[src/rtl/bcd_pkg.sv]
// Shared definitions for the sequential binary-to-BCD converter:
// FSM state encoding, BCD digit width and a constant clog2 helper.
package bcd_pkg;

  localparam int BCD_DIGIT_W = 4;

  typedef enum logic [1:0] {
    ST_IDLE  = 2'd0,
    ST_SHIFT = 2'd1,
    ST_DONE  = 2'd2
  } state_e;

  // Ceiling log2 for elaboration-time sizing; clog2(1) = 0.
  function automatic int clog2(input int value);
    int r;
    r = 0;
    for (int i = 0; i < 32; i++) begin
      if ((64'd1 << i) < 64'(value)) r = i + 1;
    end
    return r;
  endfunction

endpackage

[src/rtl/bcd_add3.sv]
// Double-dabble digit correction: a BCD digit of 5 or more gets 3 added
// so that the following left shift carries correctly into the next digit.
module bcd_add3
  import bcd_pkg::*;
(
  input  logic [BCD_DIGIT_W-1:0] digit_i,
  output logic [BCD_DIGIT_W-1:0] digit_o
);

  assign digit_o = (digit_i >= 4'd5) ? digit_i + 4'd3 : digit_i;

endmodule

[src/rtl/bin_to_bcd_seq.sv]
// Sequential double-dabble converter: one bit per clock, valid/ready on both
// sides, sticky overflow when the value does not fit in NDIG digits.
module bin_to_bcd_seq
  import bcd_pkg::*;
#(
  parameter int BIN_W = 6,
  parameter int NDIG  = 2
) (
  input  logic                        clk,
  input  logic                        rst,
  input  logic                        in_valid,
  output logic                        in_ready,
  input  logic [BIN_W-1:0]            bin,
  output logic                        out_valid,
  input  logic                        out_ready,
  output logic [BCD_DIGIT_W*NDIG-1:0] bcd,
  output logic                        ovf,
  output logic [NDIG-1:0]             lz_mask
);

  localparam int ACC_W = BCD_DIGIT_W * NDIG;
  localparam int CNT_W = clog2(BIN_W + 1);

  if (BIN_W < 1 || BIN_W > 32) begin : g_bad_bin_w
    $error("bin_to_bcd_seq: BIN_W=%0d outside 1..32", BIN_W);
  end
  if (NDIG < 1 || NDIG > 10) begin : g_bad_ndig
    $error("bin_to_bcd_seq: NDIG=%0d outside 1..10", NDIG);
  end

  state_e            state_q, state_d;
  logic [CNT_W-1:0]  cnt_q, cnt_d;
  logic [BIN_W-1:0]  sh_q, sh_d;
  logic [ACC_W-1:0]  acc_q, acc_d;
  logic [ACC_W-1:0]  acc_adj;
  logic              ovf_q, ovf_d;
  logic [NDIG-1:0]   lz_q, lz_d;
  logic              upper_zero;

  for (genvar k = 0; k < NDIG; k++) begin : g_digit
    bcd_add3 u_add3 (
      .digit_i (acc_q[k*BCD_DIGIT_W +: BCD_DIGIT_W]),
      .digit_o (acc_adj[k*BCD_DIGIT_W +: BCD_DIGIT_W])
    );
  end

  // NOTE: every variable gets its hold value first so no path leaves it
  // unassigned; otherwise synthesis infers a latch.
  always_comb begin
    state_d    = state_q;
    cnt_d      = cnt_q;
    sh_d       = sh_q;
    acc_d      = acc_q;
    ovf_d      = ovf_q;
    lz_d       = lz_q;
    upper_zero = 1'b1;

    case (state_q)
      ST_IDLE: begin
        if (in_valid) begin
          sh_d    = bin;
          acc_d   = '0;
          ovf_d   = 1'b0;
          lz_d    = '0;
          cnt_d   = CNT_W'(BIN_W);
          state_d = ST_SHIFT;
        end
      end
      ST_SHIFT: begin
        // The digit-MSB pushed out of the accumulator is the overflow carry.
        {acc_d, sh_d} = {acc_adj[ACC_W-2:0], sh_q, 1'b0};
        ovf_d         = ovf_q | acc_adj[ACC_W-1];
        cnt_d         = cnt_q - CNT_W'(1);
        if (cnt_q == CNT_W'(1)) begin
          state_d = ST_DONE;
          for (int k = NDIG - 1; k >= 1; k--) begin
            upper_zero = upper_zero & (acc_d[k*BCD_DIGIT_W +: BCD_DIGIT_W] == '0);
            lz_d[k]    = upper_zero & ~ovf_d;
          end
          lz_d[0] = 1'b0;
        end
      end
      ST_DONE: begin
        if (out_ready) state_d = ST_IDLE;
      end
      default: state_d = ST_IDLE;
    endcase
  end

  // NOTE: flops use non-blocking assignments so every register samples
  // the pre-edge value of the others, matching real hardware.
  always_ff @(posedge clk) begin
    if (rst) begin
      // NOTE: the datapath registers are reset too, so nothing stale is
      // ever visible on bcd/ovf/lz_mask after a reset.
      state_q <= ST_IDLE;
      cnt_q   <= '0;
      sh_q    <= '0;
      acc_q   <= '0;
      ovf_q   <= 1'b0;
      lz_q    <= '0;
    end else begin
      state_q <= state_d;
      cnt_q   <= cnt_d;
      sh_q    <= sh_d;
      acc_q   <= acc_d;
      ovf_q   <= ovf_d;
      lz_q    <= lz_d;
    end
  end

  assign in_ready  = (state_q == ST_IDLE);
  assign out_valid = (state_q == ST_DONE);
  assign bcd       = acc_q;
  assign ovf       = ovf_q;
  assign lz_mask   = lz_q;

endmodule

[config.mk]
export PLATFORM = ihp-sg13g2
export DESIGN_NAME = bin_to_bcd_seq
export DESIGN_NICKNAME = d
export VERILOG_FILES = /design/src/rtl/bcd_pkg.sv /design/src/rtl/bcd_add3.sv /design/src/rtl/bin_to_bcd_seq.sv
export SDC_FILE = /design/constraint.sdc
export NUM_CORES = 1
export LEC_CHECK = 0
export ABC_AREA = 0
export BUFFER_PORTS_ARGS = -buffer_cell sg13g2_buf_4
export CAP_MARGIN = 20
export CORE_AREA = 18 18 81 84
export CTS_BUF_LIST = sg13g2_buf_8
export DETAILED_ROUTE_END_ITERATION = 16
export DIE_AREA = 0 0 99 102
export HOLD_SLACK_MARGIN = 0.02
export PLACE_DENSITY = 0.8
export SETUP_SLACK_MARGIN = 0.02
export SLEW_MARGIN = 30
export SYNTH_ARGS = -nofsm -noshare
export SYNTH_HDL_FRONTEND = slang
export SYNTH_SLANG_ARGS = --single-unit
[constraint.sdc]
create_clock -name clk -period 2.9 [get_ports clk]
set_clock_uncertainty 0.15 [all_clocks]
set_input_delay 0.29 -clock clk [delete_from_list [all_inputs] [get_ports clk]]
set_output_delay 0.29 -clock clk [all_outputs]
set_load 0.005 [all_outputs]
Word-level counts from Yosys, hierarchy flattened:

Cells that the tools add are included.

* flip-flop bits (word level): 22
* latch bits: 0
* RAM bits: 0
* bits in read-only memories: 0
* memories kept: 0

* add/sub/neg operators: 3
* multiply operators: 0
* div/mod/pow operators: 0
* order comparisons: 2
* equal/unequal tests: 6
* shift operators: 0
* mux-type cells: 17
* bitwise logic cells: 3
* reduce and logical (&&, ||, !) cells: 6

Operators by type and width (number)
* 8-bit case mux with 2 select lines: 1
* 6-bit case mux with 2 select lines: 1
* 2-bit two-way mux: 5
* 4-bit by 2-bit adder with 4-bit output (second input constant): 2
* 4-bit by 3-bit greater-or-equal comparator with 1-bit output (second input constant): 2
* 4-bit two-way mux: 2
* 8-bit two-way mux: 1
* 6-bit two-way mux: 1
* 2-bit case mux with 3 select lines: 1
* 3-bit case mux with 2 select lines: 1
* 3-bit AND reduction: 2
* 4-bit logical NOT: 1
* 2-bit != test (second input constant): 2
* 2-bit case mux with 2 select lines: 1
* 3-bit by 1-bit == test with 1-bit output (second input constant): 1
* 3-bit two-way mux: 1
* 3-bit by 1-bit subtractor with 3-bit output (second input constant): 1
* 2-bit by 1-bit == test with 1-bit output (second input constant): 1
* 2-bit == test (second input constant): 1
* 2-bit logical NOT: 1
* 2-bit by 1-bit != test with 1-bit output (second input constant): 1
* 1-bit case mux with 2 select lines: 1
* 2-bit AND reduction: 1
* 2-bit nonzero test: 1
* other kinds (4): 4

Longest topological paths before layout:

Gate-level depths: netlist of run 1.

* depth after elaboration: 7
* mapped depth: 6
* mapped depth without buffers: 4

Cells and area by module:

From an unflattened synthesis of run 1, not the netlist that was laid out.

* cell total of the unflattened synthesis: 133
* area total of the unflattened synthesis: 2218.6 um2

Modules (own cells, without submodules)
* bin_to_bcd_seq: instances 1, cells each 107, area each 1932.0 um2, seq. area each 1028.8 um2
* bcd_add3: instances 2, cells each 13, area each 143.3 um2, seq. area each 0.0 um2

Worst setup path before layout of run 1:

No wires, ideal clock.

* path kind: in2reg
* from: input port in_valid
* to: register cnt_q[1]
* setup time: 0.139 ns
* arrival: 0.734 ns
* required time: 2.611 ns
* slack: 1.877 ns
* cell stages on the path: 5
* cells stage by stage: nand2b_1 and2_1 buf_4 buf_8 a221oi_1

* word-level cells in the longest chain between the ends: 2

RTL lines
* start: declaration: RTL line bin_to_bcd_seq.sv:11 `input logic in_valid,`
* 2-bit != test (no line)
* 2-bit AND reduction (no line)
* end signal: assignment: RTL line bin_to_bcd_seq.sv:104 `cnt_q <= cnt_d;`
* end: declaration: RTL line bin_to_bcd_seq.sv:32 `logic [CNT_W-1:0] cnt_q, cnt_d;`

No other way between the ends.
A chain may end at the register's enable or synchronous reset.

Worst setup path in the final report of run 1:

* from: register state_q[1]
* to: register acc_q[6], in the netlist bcd[6]

* word-level cells in the longest chain between the ends: 3
* elaborated cells between the ends (all ways): 6
* those cells by class: 2 x eq/ne; 1 x mux; 3 x reduce/logical

RTL lines
* start: declaration: RTL line bin_to_bcd_seq.sv:31 `state_e state_q, state_d;`
* start signal: assignment: RTL line bin_to_bcd_seq.sv:103 `state_q <= state_d;`
* 2-bit by 1-bit == test with 1-bit output or 2-bit logical NOT (tied branches): RTL line bin_to_bcd_seq.sv:58 `case (state_q)`
* 2-bit nonzero test (no line) or 2-bit != test (tied branches)
* 2-bit AND reduction (no line)
* end signal: assignment: RTL line bin_to_bcd_seq.sv:99 `acc_q <= '0;`
* end signal: assignment: RTL line bin_to_bcd_seq.sv:106 `acc_q <= acc_d;`
* end: declaration: RTL line bin_to_bcd_seq.sv:34 `logic [ACC_W-1:0] acc_q, acc_d;`

Several ways; a longest one is shown, not always the timed one.

==> impl_results.rst, run 1 <==
.. list-table::
   :header-rows: 1

   * - Metric
     - Value
   * - Maximum clock frequency
     - between 600 and 700 MHz
   * - Share of final-layout standard cells stronger than drive strength 1
     - between 10% and 20%
   * - Clock tree from TritonCTS
     - built
   * - Worst-path maximum fanout
     - 8
   * - Clock-pin slew reported for the worst setup and hold paths after clock tree synthesis
     - around 0.030 ns
   * - Post-Synthesis Cell Area
     - 2163 µm²
   * - Final nets
     - about 200
   * - Final TNS setup
     - 0 ns
   * - Post-synthesis compound-gate area fraction
     - between 10 and 15%
   * - Most used DFF post-synth
     - sg13g2_dfrbpq_1
   * - Worst Max-Slew Pin Slew
     - 0.3068 ns
   * - Avg Vias per Cell
     - 5.548
   * - Routed length per instance
     - slightly above 20 µm
   * - Most instantiated cells after synthesis
     - 28 x sg13g2_nor2_1, 21 x sg13g2_dfrbpq_1, 10 x sg13g2_nand2_1
   * - Synth Warn #
     - 1
   * - Number of distinct library cells after synthesis
     - 27
   * - Root cell of the clock tree
     - sg13g2_buf_8
   * - R2r setup slk
     - around 1.5 ns
   * - Antenna diode instance count
     - 0
   * - Fraction of the yosys area taken by sequential cells
     - roughly 48%
   * - Arr. time, crit path
     - 1.30 ns
   * - Final Non-Filler Cells
     - roughly 190
   * - Synthesized instance count
     - roughly 140
   * - Reg2Reg Launch Point
     - state_q[1]$_SDFFE_PP0P_
   * - Number of global-route vias before repair
     - roughly 1100
   * - Well-Tap Cells
     - 0
   * - Largest voltage drop on the vdd net
     - around 2.6 mV
   * - DIE AREA
     - roughly 10000 µm²
   * - Total number of clock tree sinks
     - 21
   * - Path type of the worst setup path
     - reg2reg
   * - Max Root-Sink Buffers
     - 2
   * - Total of endpoints with negative setup slack in the final report
     - 0
   * - Detailed-route DRC error count
     - 0
   * - Detailed-routing iteration count for the pre-antenna-repair pass
     - 4
   * - Kind of end point of the critical path
     - flip-flop
   * - Count of boundary I/O pins
     - 23
   * - Post-synthesis share of cell area spent on xor and xnor gates
     - 2.014%
   * - CP startpoint
     - state_q[1]$_SDFFE_PP0P_
   * - Die Span Y
     - around 100 µm
   * - Tot GR Track Use
     - between 5 and 6%
   * - Ratio of final minimum period to clock period
     - around 50%
   * - Setup slack after layout
     - approximately 1.5 ns
   * - Wire length reported by the detailed router
     - around 3800 µm
   * - Worst Hold Class
     - in2reg
   * - Startpoint type of the worst setup path
     - flip-flop
   * - Post-CTS Repair Setup Buffers
     - 0
   * - Layout-stage area growth over the synthesis result
     - 25.42%
   * - Fin. Hold Viols
     - 0
   * - Destination of the critical timing path
     - bcd[6]$_SDFFE_PP0P_
   * - Initial core utilization
     - between 50% and 60%
   * - Detailed router's first-iteration violation count
     - between 50 and 60
   * - Dpl ws
     - between 1.5 and 2 ns
   * - Largest net degree at the start of global routing
     - 9
   * - R2R depth
     - 6
   * - Required time of the worst setup path
     - between 2 and 3 ns
   * - Area fraction of the dominant cell type after synthesis
     - 47.57%
   * - Length of routed Metal3 wiring
     - between 1000 and 1500 µm
   * - GP Congestion
     - about 0.47
   * - Synth area leaders
     - sg13g2_dfrbpq_1 48%, sg13g2_nor2_1 9.4%, sg13g2_mux2_1 6.7%
   * - Post-DRT Antenna Nets
     - 0
   * - Remaining global-route overflow
     - 0
   * - Vias after detailed routing
     - 1032
   * - Slew Viols, Final
     - 0
   * - Result of the run
     - finished clean
   * - Std-Cell Rows
     - 17
   * - CTS-repair resized insts
     - 0
   * - Min-delay src
     - rst
   * - Period minus WS final
     - roughly 1.4 ns
   * - Inst Count DP
     - ~180
   * - Post-route Metal2 wirelength
     - roughly 2300 µm
   * - Placeable core area
     - between 4000 and 5000 µm²
   * - Number of maximum-capacitance constraint violations
     - 0
   * - Cell with the most instances after synthesis
     - sg13g2_nor2_1
   * - Combinational family with the most area after synthesis
     - simple AND/OR/NAND/NOR gates
   * - Amount of wire on Metal4 after detailed routing
     - 55 µm
   * - Number of synthesized register bits
     - 21
   * - Final Core Density
     - between 60% and 70%
   * - Area fraction in and, or, nand and nor cells after synthesis
     - a little under a quarter
   * - Pins over their fanout limit
     - 0
   * - Library cell occupying the most area in the post-synthesis netlist
     - sg13g2_dfrbpq_1
   * - LEAKAGE
     - approximately 95 nW
   * - Port Buf Inserts
     - 21
   * - CTS Buf Count
     - 5
   * - Max-slew headroom
     - 87.76%
   * - DIE WIDTH
     - 99 µm
   * - Number of antenna violations at the first check in global routing
     - 0
   * - Unrepaired setup endpoints after global routing
     - no
   * - Average cell area after synthesis
     - around 16 µm²
   * - Total power density per cell area
     - around 250 nW/µm²
   * - Estimated wirelength of the detail-placed design
     - 2990 µm
   * - Cts hold-fix bufs
     - 0
   * - Htree depth
     - 2
   * - Later-pin clock latency in the skew report
     - roughly 0.14 ns
   * - Reg-to-reg critical path endpoint
     - bcd[6]$_SDFFE_PP0P_
   * - Multiplexer area fraction after synthesis
     - about 6.7%
   * - Global-route wire length before repair
     - around 6300 µm
-- registers in the layout, summed over array words and instances (netlist names) --
name	cells
bcd	8
ovf	1
state_q	2
cnt_q	3
lz_mask	1
sh_q	6
-- worst max-delay path, stage by stage, from the launching register on --
cell and delay (ns):
sg13g2_dfrbpq_1 0.25, sg13g2_nand2b_2 0.15, sg13g2_buf_1 0.20, sg13g2_and2_1 0.18, sg13g2_buf_1 0.19, sg13g2_nand2_1 0.10
sg13g2_a21oi_1 0.09
-- power breakdown --
| part | switching [mW] | internal [mW] |
|---|---|---|
| registers | 0.00806 | 0.409 |
| clock network | 0.0756 | 0.130 |
| logic | 0.0293 | 0.0259 |
| total | 0.113 | 0.565 |
-- stage by stage --
| step | power (mW) | cell area [µm²] | hold WS (ns) |
|---|---|---|---|
| after floorplan | 0.4575 | 2308 | 0.1227 |
| after global placement | 0.4712 | 2578 | 0.1459 |
| after detailed placement | 0.4748 | 2578 | 0.1636 |
| after CTS | 0.6821 | 2713 | 0.1549 |
| after global routing | 0.7026 | 2713 | 0.1655 |
| final | 0.6780 | 2713 | 0.1631 |
-- placed cells by master (no fill, tap or decap) --
master / instances
sg13g2_nand2_1: 10
sg13g2_nor3_1: 9
sg13g2_nor4_2: 1
sg13g2_tielo: 1
sg13g2_nor2_1: 28
sg13g2_or4_1: 1
sg13g2_a221oi_1: 2
sg13g2_nor2b_1: 2
sg13g2_dfrbpq_1: 21
sg13g2_nand2b_2: 1
sg13g2_a21o_1: 4
sg13g2_mux2_1: 8
sg13g2_nand2b_1: 2
sg13g2_a21oi_1: 9
sg13g2_and2_1: 2
sg13g2_a22oi_1: 6
sg13g2_xnor2_1: 2
sg13g2_xor2_1: 1
sg13g2_buf_8: 5
sg13g2_nand3_1: 3
sg13g2_nor4_1: 2
sg13g2_inv_1: 8
sg13g2_o21ai_1: 8
sg13g2_tiehi: 21
sg13g2_buf_4: 21
sg13g2_buf_1: 8
-- layer usage --
layer | part of all wire [%] | track usage [%] | vias up
Metal4 | 1.5 | 0 | 0
Metal5 | 0 | 0 | -
Metal3 | 38 | 7.841 | 20
Metal2 | 61 | 15.84 | 448
Metal1 | - | - | 564
-- cell type report --
| cell class | instances | area, µm² |
|---|---|---|
| timing repair buffer | 29 | 362.9 |
| multi-input combinational | 101 | 999.7 |
| clock buffer | 5 | 117.9 |
| tie | 22 | 159.7 |
| fill | 209 | 1297 |
| inverter | 5 | 27.22 |
| clock inverter | 3 | 16.33 |
| sequential | 21 | 1029 |
-- worst min-delay path by stage --
| stage | end | slack (ns) | cells past startpoint |
|---|---|---|---|
| floorplan | sh_q[0]$_SDFFE_PP0P_ | 0.12 | 2 |
| CTS | cnt_q[1]$_SDFFE_PP0P_ | 0.15 | 2 |
| finish | cnt_q[1]$_SDFFE_PP0P_ | 0.16 | 2 |
| global route | cnt_q[1]$_SDFFE_PP0P_ | 0.17 | 2 |
| detailed placement | sh_q[5]$_SDFFE_PP0P_ | 0.16 | 2 |
| global placement | sh_q[0]$_SDFFE_PP0P_ | 0.15 | 2 |
-- kinds of logic after synthesis --
logic type / count (synthesis)
flops: 21
buf+inv: 13
mux: 8
compound gates: 29
simple gates: 61
xor+xnor: 3
other cells: 2
Power figures use the tool's default switching activity.
==> inputs of run 2 (changes only) <==
- ABC_AREA: 0 -> 1
- PLACE_DENSITY: 0.8 -> 0.77
- clock period: 2.9 -> 1.5 ns (I/O delays scaled with it)
==> run 2 against run 1 <==
Against the previous run:
- core utilization down 1.4 points
- power rose by 94%
- synthesized cell count rose by 3.6%
- non-clock buffer count did not move
- setup slack worse by 1.2 ns
- clock power increased by 96%
- highest routed layer unchanged
- critical path type unchanged
==> impl_results.rst, run 2 <==
.. list-table::
   :header-rows: 1

   * - Metric
     - Value
   * - Result of the run
     - finished clean (unchanged)
   * - Synth Warn #
     - 1 (unchanged)
   * - Largest voltage drop on the vdd net
     - 10.69 mV (was 2.601 mV)
   * - Area fraction of the dominant cell type after synthesis
     - 50.14% (was 47.57%)
   * - Library cell occupying the most area in the post-synthesis netlist
     - sg13g2_dfrbpq_1 (unchanged)
   * - Synthesized instance count
     - 142 (was 137)
   * - Worst hold endpoint
     - sh_q[0]$_SDFFE_PP0P_ (was cnt_q[1]$_SDFFE_PP0P_)
   * - Post-DRT Antenna Nets
     - 0 (unchanged)
   * - Post-route Metal2 wirelength
     - 2087 µm (was 2294 µm)
   * - Combinational family with the most area after synthesis
     - simple AND/OR/NAND/NOR gates (unchanged)
   * - Largest net degree at the start of global routing
     - 9 (unchanged)
   * - GP Congestion
     - 0.4719 (was 0.4739)
   * - Fraction of the yosys area taken by sequential cells
     - 50.14% (was 47.57%)
   * - Avg Vias per Cell
     - 5.264 (was 5.548)
   * - Clock tree from TritonCTS
     - built (unchanged)
   * - Unrepaired setup endpoints after global routing
     - no (unchanged)
   * - Estimated wirelength of the detail-placed design
     - 2767 µm (was 2990 µm)
   * - Startpoint type of the worst setup path
     - flip-flop (unchanged)
   * - Share of power burned in the clock network
     - 30.7% (was 30.4%)
   * - Number of synthesized register bits
     - 21 (unchanged)
   * - Power spent charging and discharging nets
     - 225.5 µW (was 113.0 µW)
   * - Remaining global-route overflow
     - 0 (unchanged)
   * - Clock-pin slew reported for the worst setup and hold paths after clock tree synthesis
     - 0.03 ns (about the same)
   * - Number of antenna violations at the first check in global routing
     - 0 (unchanged)
   * - DIE WIDTH
     - 99 µm (unchanged)
   * - Routed length per instance
     - 18.55 µm (was 20.23 µm)
   * - Number of global-route vias before repair
     - 1014 (was 1062)
   * - Detailed-routing iteration count for the pre-antenna-repair pass
     - 4 (unchanged)
   * - Worst hold path depth
     - 3 (was 2)
   * - Maximum clock frequency
     - 821.2 MHz (was 692.8 MHz)
   * - Count of boundary I/O pins
     - 23 (unchanged)
   * - Well-Tap Cells
     - 0 (unchanged)
   * - Flip-flop count of the largest register, all copies and words added
     - 8 (unchanged)
   * - Htree depth
     - 2 (unchanged)
   * - Cell internal pwr
     - 1.090 mW (was 564.8 µW)
   * - Leading cell types in the layout, fill and taps excluded
     - 23 x sg13g2_inv_1, 21 x sg13g2_a21oi_1, 21 x sg13g2_dfrbpq_1, 21 x sg13g2_tiehi, 21 x sg13g2_buf_4 (was 28 x sg13g2_nor2_1, 21 x sg13g2_dfrbpq_1, 21 x sg13g2_tiehi, 21 x sg13g2_buf_4, 10 x sg13g2_nand2_1)
   * - CTS Buf Count
     - 5 (unchanged)
   * - Kind of end point of the critical path
     - flip-flop (unchanged)
   * - Synth area leaders
     - sg13g2_dfrbpq_1 50%, sg13g2_a21oi_1 9.3%, sg13g2_nand2_1 5.7% (was sg13g2_dfrbpq_1 48%, sg13g2_nor2_1 9.4%, sg13g2_mux2_1 6.7%)
   * - Post-synthesis share of cell area spent on xor and xnor gates
     - 2.122% (was 2.014%)
   * - Share of final-layout standard cells stronger than drive strength 1
     - 16.58% (was 15.05%)
   * - Root cell of the clock tree
     - sg13g2_buf_8 (unchanged)
   * - Detailed-route DRC error count
     - 0 (unchanged)
   * - Most frequent standard cell in the layout excluding fill and tap cells
     - sg13g2_inv_1 (was sg13g2_nor2_1)
   * - Total of endpoints with negative setup slack in the final report
     - 0 (unchanged)
   * - Post-route cell area
     - 2654 µm² (was 2713 µm²)
   * - Post-synthesis compound-gate area fraction
     - 18.65% (was 13.83%)
   * - Post-Synthesis Cell Area
     - 2052 µm² (was 2163 µm²)
   * - Max Root-Sink Buffers
     - 2 (unchanged)
   * - Wire length reported by the detailed router
     - 3580 µm (was 3763 µm)
   * - R2R depth
     - 8 (was 6)
   * - Cell with the most instances on the worst path
     - sg13g2_inv_1 (was sg13g2_buf_1)
   * - Detailed router's first-iteration violation count
     - 76 (was 59)
   * - Total number of clock tree sinks
     - 21 (unchanged)
   * - Total power density per cell area
     - 495.8 nW/µm² (was 249.9 nW/µm²)
   * - Critical Path Max Stage Delay
     - 0.21 ns (was 0.25 ns)
   * - Number of maximum-capacitance constraint violations
     - 0 (unchanged)
   * - Pins over their fanout limit
     - 0 (unchanged)
   * - Worst Hold Class
     - in2reg (unchanged)
   * - Path type of the worst setup path
     - reg2reg (unchanged)
   * - Number of distinct library cells after synthesis
     - 22 (was 27)
   * - Required time of the worst setup path
     - 1.37 ns (was 2.76 ns)
   * - Area fraction in and, or, nand and nor cells after synthesis
     - 20.69% (was 23.66%)
   * - Placed inst area
     - 2504 µm² (was 2578 µm²)
   * - Amount of wire on Metal4 after detailed routing
     - 144 µm (was 55 µm)
   * - Later-pin clock latency in the skew report
     - 0.14 ns (about the same)
   * - Die Span Y
     - 102 µm (unchanged)
   * - Worst-path maximum fanout
     - 8 (unchanged)
   * - Final nets
     - 202 (was 195)
   * - LEAKAGE
     - 99.55 nW (was 95.34 nW)
   * - Worst Max-Slew Pin Slew
     - 0.1586 ns (was 0.3068 ns)
   * - Final TNS setup
     - 0 ns (unchanged)
   * - Most instantiated cells after synthesis
     - 21 x sg13g2_a21oi_1, 21 x sg13g2_dfrbpq_1, 20 x sg13g2_inv_1 (was 28 x sg13g2_nor2_1, 21 x sg13g2_dfrbpq_1, 10 x sg13g2_nand2_1)
   * - Slew Viols, Final
     - 0 (unchanged)
   * - Reg2Reg Launch Point
     - state_q[1]$_SDFFE_PP0P_ (unchanged)
   * - Std-Cell Rows
     - 17 (unchanged)
   * - Fin. Hold Viols
     - 0 (unchanged)
   * - CTS-repair resized insts
     - 0 (unchanged)
   * - DIE AREA
     - 10100 µm² (unchanged)
   * - R2r setup slk
     - 0.28 ns (was 1.46 ns)
   * - Port Buf Inserts
     - 21 (unchanged)
   * - Cells along the critical path
     - inv_1 > nand2_1 > inv_1 > nor2_2 > inv_1 > buf_1 > o21ai_1 > a21oi_1 (was nand2b_2 > buf_1 > and2_1 > buf_1 > nand2_1 > a21oi_1)
   * - Total power
     - 1.316 mW (was 678.0 µW)
   * - Length of routed Metal3 wiring
     - 1348 µm (was 1413 µm)
   * - Reg-to-reg critical path endpoint
     - sh_q[3]$_SDFFE_PP0P_ (was bcd[6]$_SDFFE_PP0P_)
   * - Switching part of the total power
     - 17.14% (was 16.67%)
   * - Library cell contributing the largest single delay on the critical path
     - sg13g2_dfrbpq_1 (unchanged)
   * - Vias after detailed routing
     - 1016 (was 1032)
   * - Most used DFF post-synth
     - sg13g2_dfrbpq_1 (unchanged)
   * - Average cell area after synthesis
     - 14.45 µm² (was 15.79 µm²)
   * - Tot GR Track Use
     - 5.601% (was 5.715%)
   * - Logic pwr share
     - 7.8% (was 8.2%)
   * - Total of fill cells in the finished design
     - 204 (was 209)
   * - Antenna diode instance count
     - 0 (unchanged)
   * - Period minus WS final
     - 1.218 ns (was 1.444 ns)
   * - Global-route wire length before repair
     - 6105 µm (was 6307 µm)
   * - Relative contribution of sequential cells to total power
     - 61.5% (about the same)
   * - Ratio of final minimum period to clock period
     - 81.18% (was 49.78%)
   * - Placeable core area
     - 4010 µm² (unchanged)
   * - Min-delay src
     - bin[0] (was rst)
   * - Max-slew headroom
     - 93.67% (was 87.76%)
   * - Initial core utilization
     - 51.18% (was 53.94%)
   * - Multiplexer area fraction after synthesis
     - 0% (was 6.712%)
   * - Layout-stage area growth over the synthesis result
     - 29.35% (was 25.42%)
   * - Arr. time, crit path
     - 1.08 ns (was 1.30 ns)
[run 2: cell count changes after synthesis, moves of 6 or more]
cell            delta
sg13g2_a21oi_1    +12
sg13g2_inv_1      +15
sg13g2_mux2_1      -8
sg13g2_nand2_1     +6
sg13g2_nor2_1     -19
sg13g2_nor2b_1     +6
sg13g2_nor3_1      -6
[run 2: worst max-delay path by stage]
stage	cells past startpoint	startpoint	slack, ns	to
finish	8	state_q[1]$_SDFFE_PP0P_	0.28	sh_q[3]$_SDFFE_PP0P_
global route	8	state_q[1]$_SDFFE_PP0P_	0.16	sh_q[2]$_SDFFE_PP0P_
CTS	8	state_q[1]$_SDFFE_PP0P_	0.29	sh_q[3]$_SDFFE_PP0P_
detailed placement	8	state_q[1]$_SDFFE_PP0P_	0.30	sh_q[3]$_SDFFE_PP0P_
global placement	8	state_q[1]$_SDFFE_PP0P_	0.35	sh_q[4]$_SDFFE_PP0P_
floorplan	6	state_q[0]$_SDFFE_PP0P_	0.53	lz_mask[1]$_SDFFE_PP0P_
[run 2: worst max-delay path: cells and delay by family (launching register included)]
kind,cells,cell delay (ns)
DFF,1,0.21
buffers and inverters,4,0.37
AOI/OAI and AO/OA,2,0.17
and+or+nand+nor,2,0.19
[run 2: logic make-up (layout without fill, tap and decap cells)]
logic type / Yosys count / after routing
compound gates: 40 / 40
xor+xnor: 3 / 3
buf+inv: 26 / 57
flops: 21 / 21
other cells: 2 / 22
simple gates: 50 / 50
[run 2: layer usage]
layer	share of wire [%]	GRT usage (%)
Metal3	38	7.581
Metal4	4.0	0
Metal5	0	0
Metal2	58	15.66
[run 2: area by class of cell]
class / instances / area (µm²) / area share [%]
inverter: 20 / 108.9 / 4.101
timing repair buffer: 29 / 372.0 / 14.01
sequential: 21 / 1029 / 38.76
multi-input combinational: 93 / 851.0 / 32.06
clock inverter: 3 / 16.33 / 0.6152
tie: 22 / 159.7 / 6.015
clock buffer: 5 / 117.9 / 4.443
[run 2: per-stage QoR]
step	setup slack [ns]	utilization, %	hold slack (ns)	cells
floorplan	0.5253	-	0.05272	162
global placement	0.3487	62.44	0.1441	184
detailed placement	0.2975	62.44	0.1493	184
CTS	0.2894	66.20	0.06328	193
global route	0.1577	66.20	0.07162	193
finish	0.2823	66.20	0.06801	193
[run 2: power groups by stage]
| stage | Sequential, mW | Combinational (mW) | Clock [mW] |
|---|---|---|---|
| 5_1_grt | 0.811 | 0.118 | 0.443 |
| 3_3_place_gp | 0.814 | 0.0972 | 0 |
| 3_5_place_dp | 0.815 | 0.0998 | 0 |
| 4_1_cts | 0.809 | 0.102 | 0.414 |
| 2_1_floorplan | 0.811 | 0.0670 | 0 |
| 6_report | 0.809 | 0.103 | 0.404 |
[run 2: what timing repair did]
action                    in CTS  in global routing
hold endpoints to repair       2                  0
setup buffers                  0                  0
hold buffers                   1                  0
==> inputs of run 3 (changes only) <==
- CORE_AREA: 18 18 81 84 -> not set
- CORE_UTILIZATION: not set -> 51
- DIE_AREA: 0 0 99 102 -> not set
- PLACE_DENSITY: 0.77 -> 0.78
- clock period: 1.5 -> 1.1 ns (I/O delays scaled with it)
==> run 3 against run 2 <==
Against the previous run:
- via count is 6.9% higher
- power grew 37%
- count of clock-buffer cells in the layout unchanged
- critical endpoint is now lz_mask[1]$_SDFFE_PP0P_
- highest routed layer is now Metal5
==> impl_results.rst, run 3 (same netlist as run 2, synthesis figures left out) <==
.. list-table::
   :header-rows: 1

   * - Metric
     - Value
   * - Result of the run
     - finished clean (unchanged)
   * - Final Non-Filler Cells
     - 210 (was 193)
   * - Global-route wire length before repair
     - 6256 µm (was 6105 µm)
   * - Worst-path maximum fanout
     - 3 (was 8)
   * - Cell internal pwr
     - 1.501 mW (was 1.090 mW)
   * - Later-pin clock latency in the skew report
     - 0.14 ns (about the same)
   * - Htree depth
     - 2 (unchanged)
   * - Post-DRT Antenna Nets
     - 0 (unchanged)
   * - Startpoint type of the worst setup path
     - flip-flop (unchanged)
   * - Routed length per instance
     - 18.29 µm (was 18.55 µm)
   * - Max-slew headroom
     - 93.65% (was 93.67%)
   * - Remaining global-route overflow
     - 0 (unchanged)
   * - Arr. time, crit path
     - 0.92 ns (was 1.08 ns)
   * - Leading cell types in the layout, fill and taps excluded
     - 23 x sg13g2_buf_4, 21 x sg13g2_inv_1, 21 x sg13g2_a21oi_1, 21 x sg13g2_tiehi, 18 x sg13g2_buf_1 (was 23 x sg13g2_inv_1, 21 x sg13g2_a21oi_1, 21 x sg13g2_dfrbpq_1, 21 x sg13g2_tiehi, 21 x sg13g2_buf_4)
   * - Count of boundary I/O pins
     - 23 (unchanged)
   * - R2R depth
     - 7 (was 8)
   * - Fin. Hold Viols
     - 0 (unchanged)
   * - Multi-input combinational cell area
     - 869.1 µm² (was 851.0 µm²)
   * - Number of antenna violations at the first check in global routing
     - 0 (unchanged)
   * - Logic pwr share
     - 8.8% (was 7.8%)
   * - Power spent charging and discharging nets
     - 303.3 µW (was 225.5 µW)
   * - Largest voltage drop on the vdd net
     - 3.790 mV (was 10.69 mV)
   * - Final nets
     - 219 (was 202)
   * - Path type of the worst setup path
     - reg2reg (unchanged)
   * - Clock-pin slew reported for the worst setup and hold paths after clock tree synthesis
     - 0.03 ns (about the same)
   * - DIE WIDTH
     - 98.43 µm (was 99 µm)
   * - Number of global-route vias before repair
     - 1034 (was 1014)
   * - Detailed-routing iteration count for the pre-antenna-repair pass
     - 4 (unchanged)
   * - Final TNS setup
     - 0 ns (unchanged)
   * - LEAKAGE
     - 79.95 nW (was 99.55 nW)
   * - Length of routed Metal3 wiring
     - 1450 µm (was 1348 µm)
   * - Flip-flop count of the largest register, all copies and words added
     - 8 (unchanged)
   * - Total power density per cell area
     - 635.8 nW/µm² (was 495.8 nW/µm²)
   * - Dpl ws
     - -0.02024 ns (was 0.2975 ns)
   * - Setup slack after layout
     - 0.04102 ns (was 0.2823 ns)
   * - GP Congestion
     - 0.4674 (was 0.4719)
   * - Register Area
     - 1038 µm² (was 1029 µm²)
   * - Kind of end point of the critical path
     - flip-flop (unchanged)
   * - Die Span Y
     - 98.43 µm (was 102 µm)
   * - Inst Count DP
     - 189 (was 184)
   * - Layout-stage area growth over the synthesis result
     - 38.28% (was 29.35%)
   * - CTS Buf Count
     - 5 (unchanged)
   * - Placeable core area
     - 3803 µm² (was 4010 µm²)
   * - Total number of clock tree sinks
     - 21 (unchanged)
   * - Share of power burned in the clock network
     - 30.0% (was 30.7%)
   * - Wire length reported by the detailed router
     - 3841 µm (was 3580 µm)
   * - Largest net degree at the start of global routing
     - 9 (unchanged)
   * - Period minus WS final
     - 1.059 ns (was 1.218 ns)
   * - Relative contribution of sequential cells to total power
     - 61.1% (was 61.5%)
   * - Std-Cell Rows
     - 16 (was 17)
   * - Required time of the worst setup path
     - 0.97 ns (was 1.37 ns)
   * - Hold_ws
     - 0.04172 ns (was 0.06801 ns)
   * - Most frequent standard cell in the layout excluding fill and tap cells
     - sg13g2_buf_4 (was sg13g2_inv_1)
   * - Pins over their fanout limit
     - 0 (unchanged)
   * - Reg2Reg Launch Point
     - bcd[2]$_SDFFE_PP0P_ (was state_q[1]$_SDFFE_PP0P_)
   * - Antenna diode instance count
     - 0 (unchanged)
   * - Post-route Metal2 wirelength
     - 2250 µm (was 2087 µm)
   * - Total of endpoints with negative setup slack in the final report
     - 0 (unchanged)
   * - Slew Viols, Final
     - 0 (unchanged)
   * - Vias after detailed routing
     - 1086 (was 1016)
   * - Amount of wire on Metal4 after detailed routing
     - 133 µm (was 144 µm)
   * - Switching part of the total power
     - 16.81% (was 17.14%)
   * - Reg-to-reg critical path endpoint
     - lz_mask[1]$_SDFFE_PP0P_ (was sh_q[3]$_SDFFE_PP0P_)
   * - Number of maximum-capacitance constraint violations
     - 0 (unchanged)
   * - R2r setup slk
     - 0.04 ns (was 0.28 ns)
   * - Detailed-route DRC error count
     - 0 (unchanged)
   * - Tot GR Track Use
     - 6.031% (was 5.601%)
   * - Root cell of the clock tree
     - sg13g2_buf_8 (unchanged)
   * - Well-Tap Cells
     - 0 (unchanged)
   * - Max Root-Sink Buffers
     - 2 (unchanged)
   * - Estimated wirelength of the detail-placed design
     - 2934 µm (was 2767 µm)
   * - Detailed router's first-iteration violation count
     - 63 (was 76)
   * - Share of final-layout standard cells stronger than drive strength 1
     - 23.33% (was 16.58%)
   * - Maximum clock frequency
     - 944.3 MHz (was 821.2 MHz)
   * - Unrepaired setup endpoints after global routing
     - yes (was no)
   * - Destination of the critical timing path
     - lz_mask[1]$_SDFFE_PP0P_ (was sh_q[3]$_SDFFE_PP0P_)
   * - Initial core utilization
     - 53.96% (was 51.18%)
   * - Worst Max-Slew Pin Slew
     - 0.1592 ns (was 0.1586 ns)
   * - Total power
     - 1.804 mW (was 1.316 mW)
   * - Ratio of final minimum period to clock period
     - 96.27% (was 81.18%)
   * - Worst Hold Class
     - in2reg (unchanged)
   * - Avg Vias per Cell
     - 5.171 (was 5.264)
   * - Port Buf Inserts
     - 21 (unchanged)
   * - Clock tree from TritonCTS
     - built (unchanged)
   * - Total of fill cells in the finished design
     - 175 (was 204)
   * - CP startpoint
     - bcd[2]$_SDFFE_PP0P_ (was state_q[1]$_SDFFE_PP0P_)
   * - DIE AREA
     - 9688 µm² (was 10100 µm²)
## run 3: changes by cell type in the layout (fill, tap and decap cells not counted), moves of 2 or more
| cell | delta |
|---|---|
| sg13g2_buf_1 | +11 |
| sg13g2_dfrbpq_1 | -5 |
| sg13g2_dfrbpq_2 | +5 |
| sg13g2_buf_2 | +3 |
| sg13g2_buf_4 | +2 |
| sg13g2_inv_1 | -2 |
| sg13g2_inv_2 | +2 |
| sg13g2_nor2_1 | -2 |
| sg13g2_nor2_2 | +2 |
| sg13g2_nor2b_1 | -2 |
| sg13g2_nor2b_2 | +2 |
## run 3: area by class of cell
type                    count  area share, %
repair buffers             46          18.48
clock inverters             3         0.5754
clock buffers               5          4.156
tie cells                  22          5.627
flip-flops and latches     21          36.57
multi-input cells          93          30.63
inverters                  20          3.964
## run 3: layer usage
layer   up-vias  GRT usage [%]  part of all wire (%)
Metal1      595              -                     -
Metal2      453          16.44                    59
Metal3       36          8.587                    38
Metal4        2         0.1556                   3.5
Metal5        -              0                  0.18
## run 3: metrics by stage
step                util [%]  instance area (µm²)
floorplan                  -                 2197
global placement       67.08                 2551
detailed placement     67.08                 2551
CTS                    71.76                 2729
global route           74.62                 2838
finish                 74.62                 2838
## run 3: repair_timing
item                                    CTS  global route
endpoints found under the hold margin     3             0
setup buffers                             1            11
gates resized for setup                   2            13
endpoints found under the setup margin    2            13
pin swaps                                 0             7
hold buffers                              2             0
## run 3: power by group through the flow
stage / Combinational [mW] / Clock [mW] / Sequential, mW
floorplan: 0.0913 / 0 / 1.11
global placement: 0.143 / 0 / 1.11
detailed placement: 0.147 / 0 / 1.11
CTS: 0.153 / 0.557 / 1.10
global route: 0.179 / 0.588 / 1.11
finish: 0.160 / 0.541 / 1.10
## run 3: worst max-delay path, cell delays in order (launching register included)
cell	delay, ns
sg13g2_dfrbpq_1	0.20
sg13g2_inv_1	0.06
sg13g2_nor2_2	0.10
sg13g2_xnor2_1	0.12
sg13g2_nand2_1	0.08
sg13g2_nor2_2	0.07
sg13g2_nand3_1	0.09
sg13g2_a21oi_1	0.07
## run 3: how the worst min path moves through the flow
stage	slack [ns]	end	start	cells after the start
finish	0.04	state_q[1]$_SDFFE_PP0P_	out_ready	3
global route	0.05	state_q[1]$_SDFFE_PP0P_	out_ready	3
CTS	0.04	state_q[1]$_SDFFE_PP0P_	out_ready	3
detailed placement	0.11	cnt_q[2]$_SDFFE_PP0P_	rst	2
global placement	0.11	state_q[0]$_SDFFE_PP0P_	rst	2
floorplan	0.01	bcd[6]$_SDFFE_PP0P_	rst	1
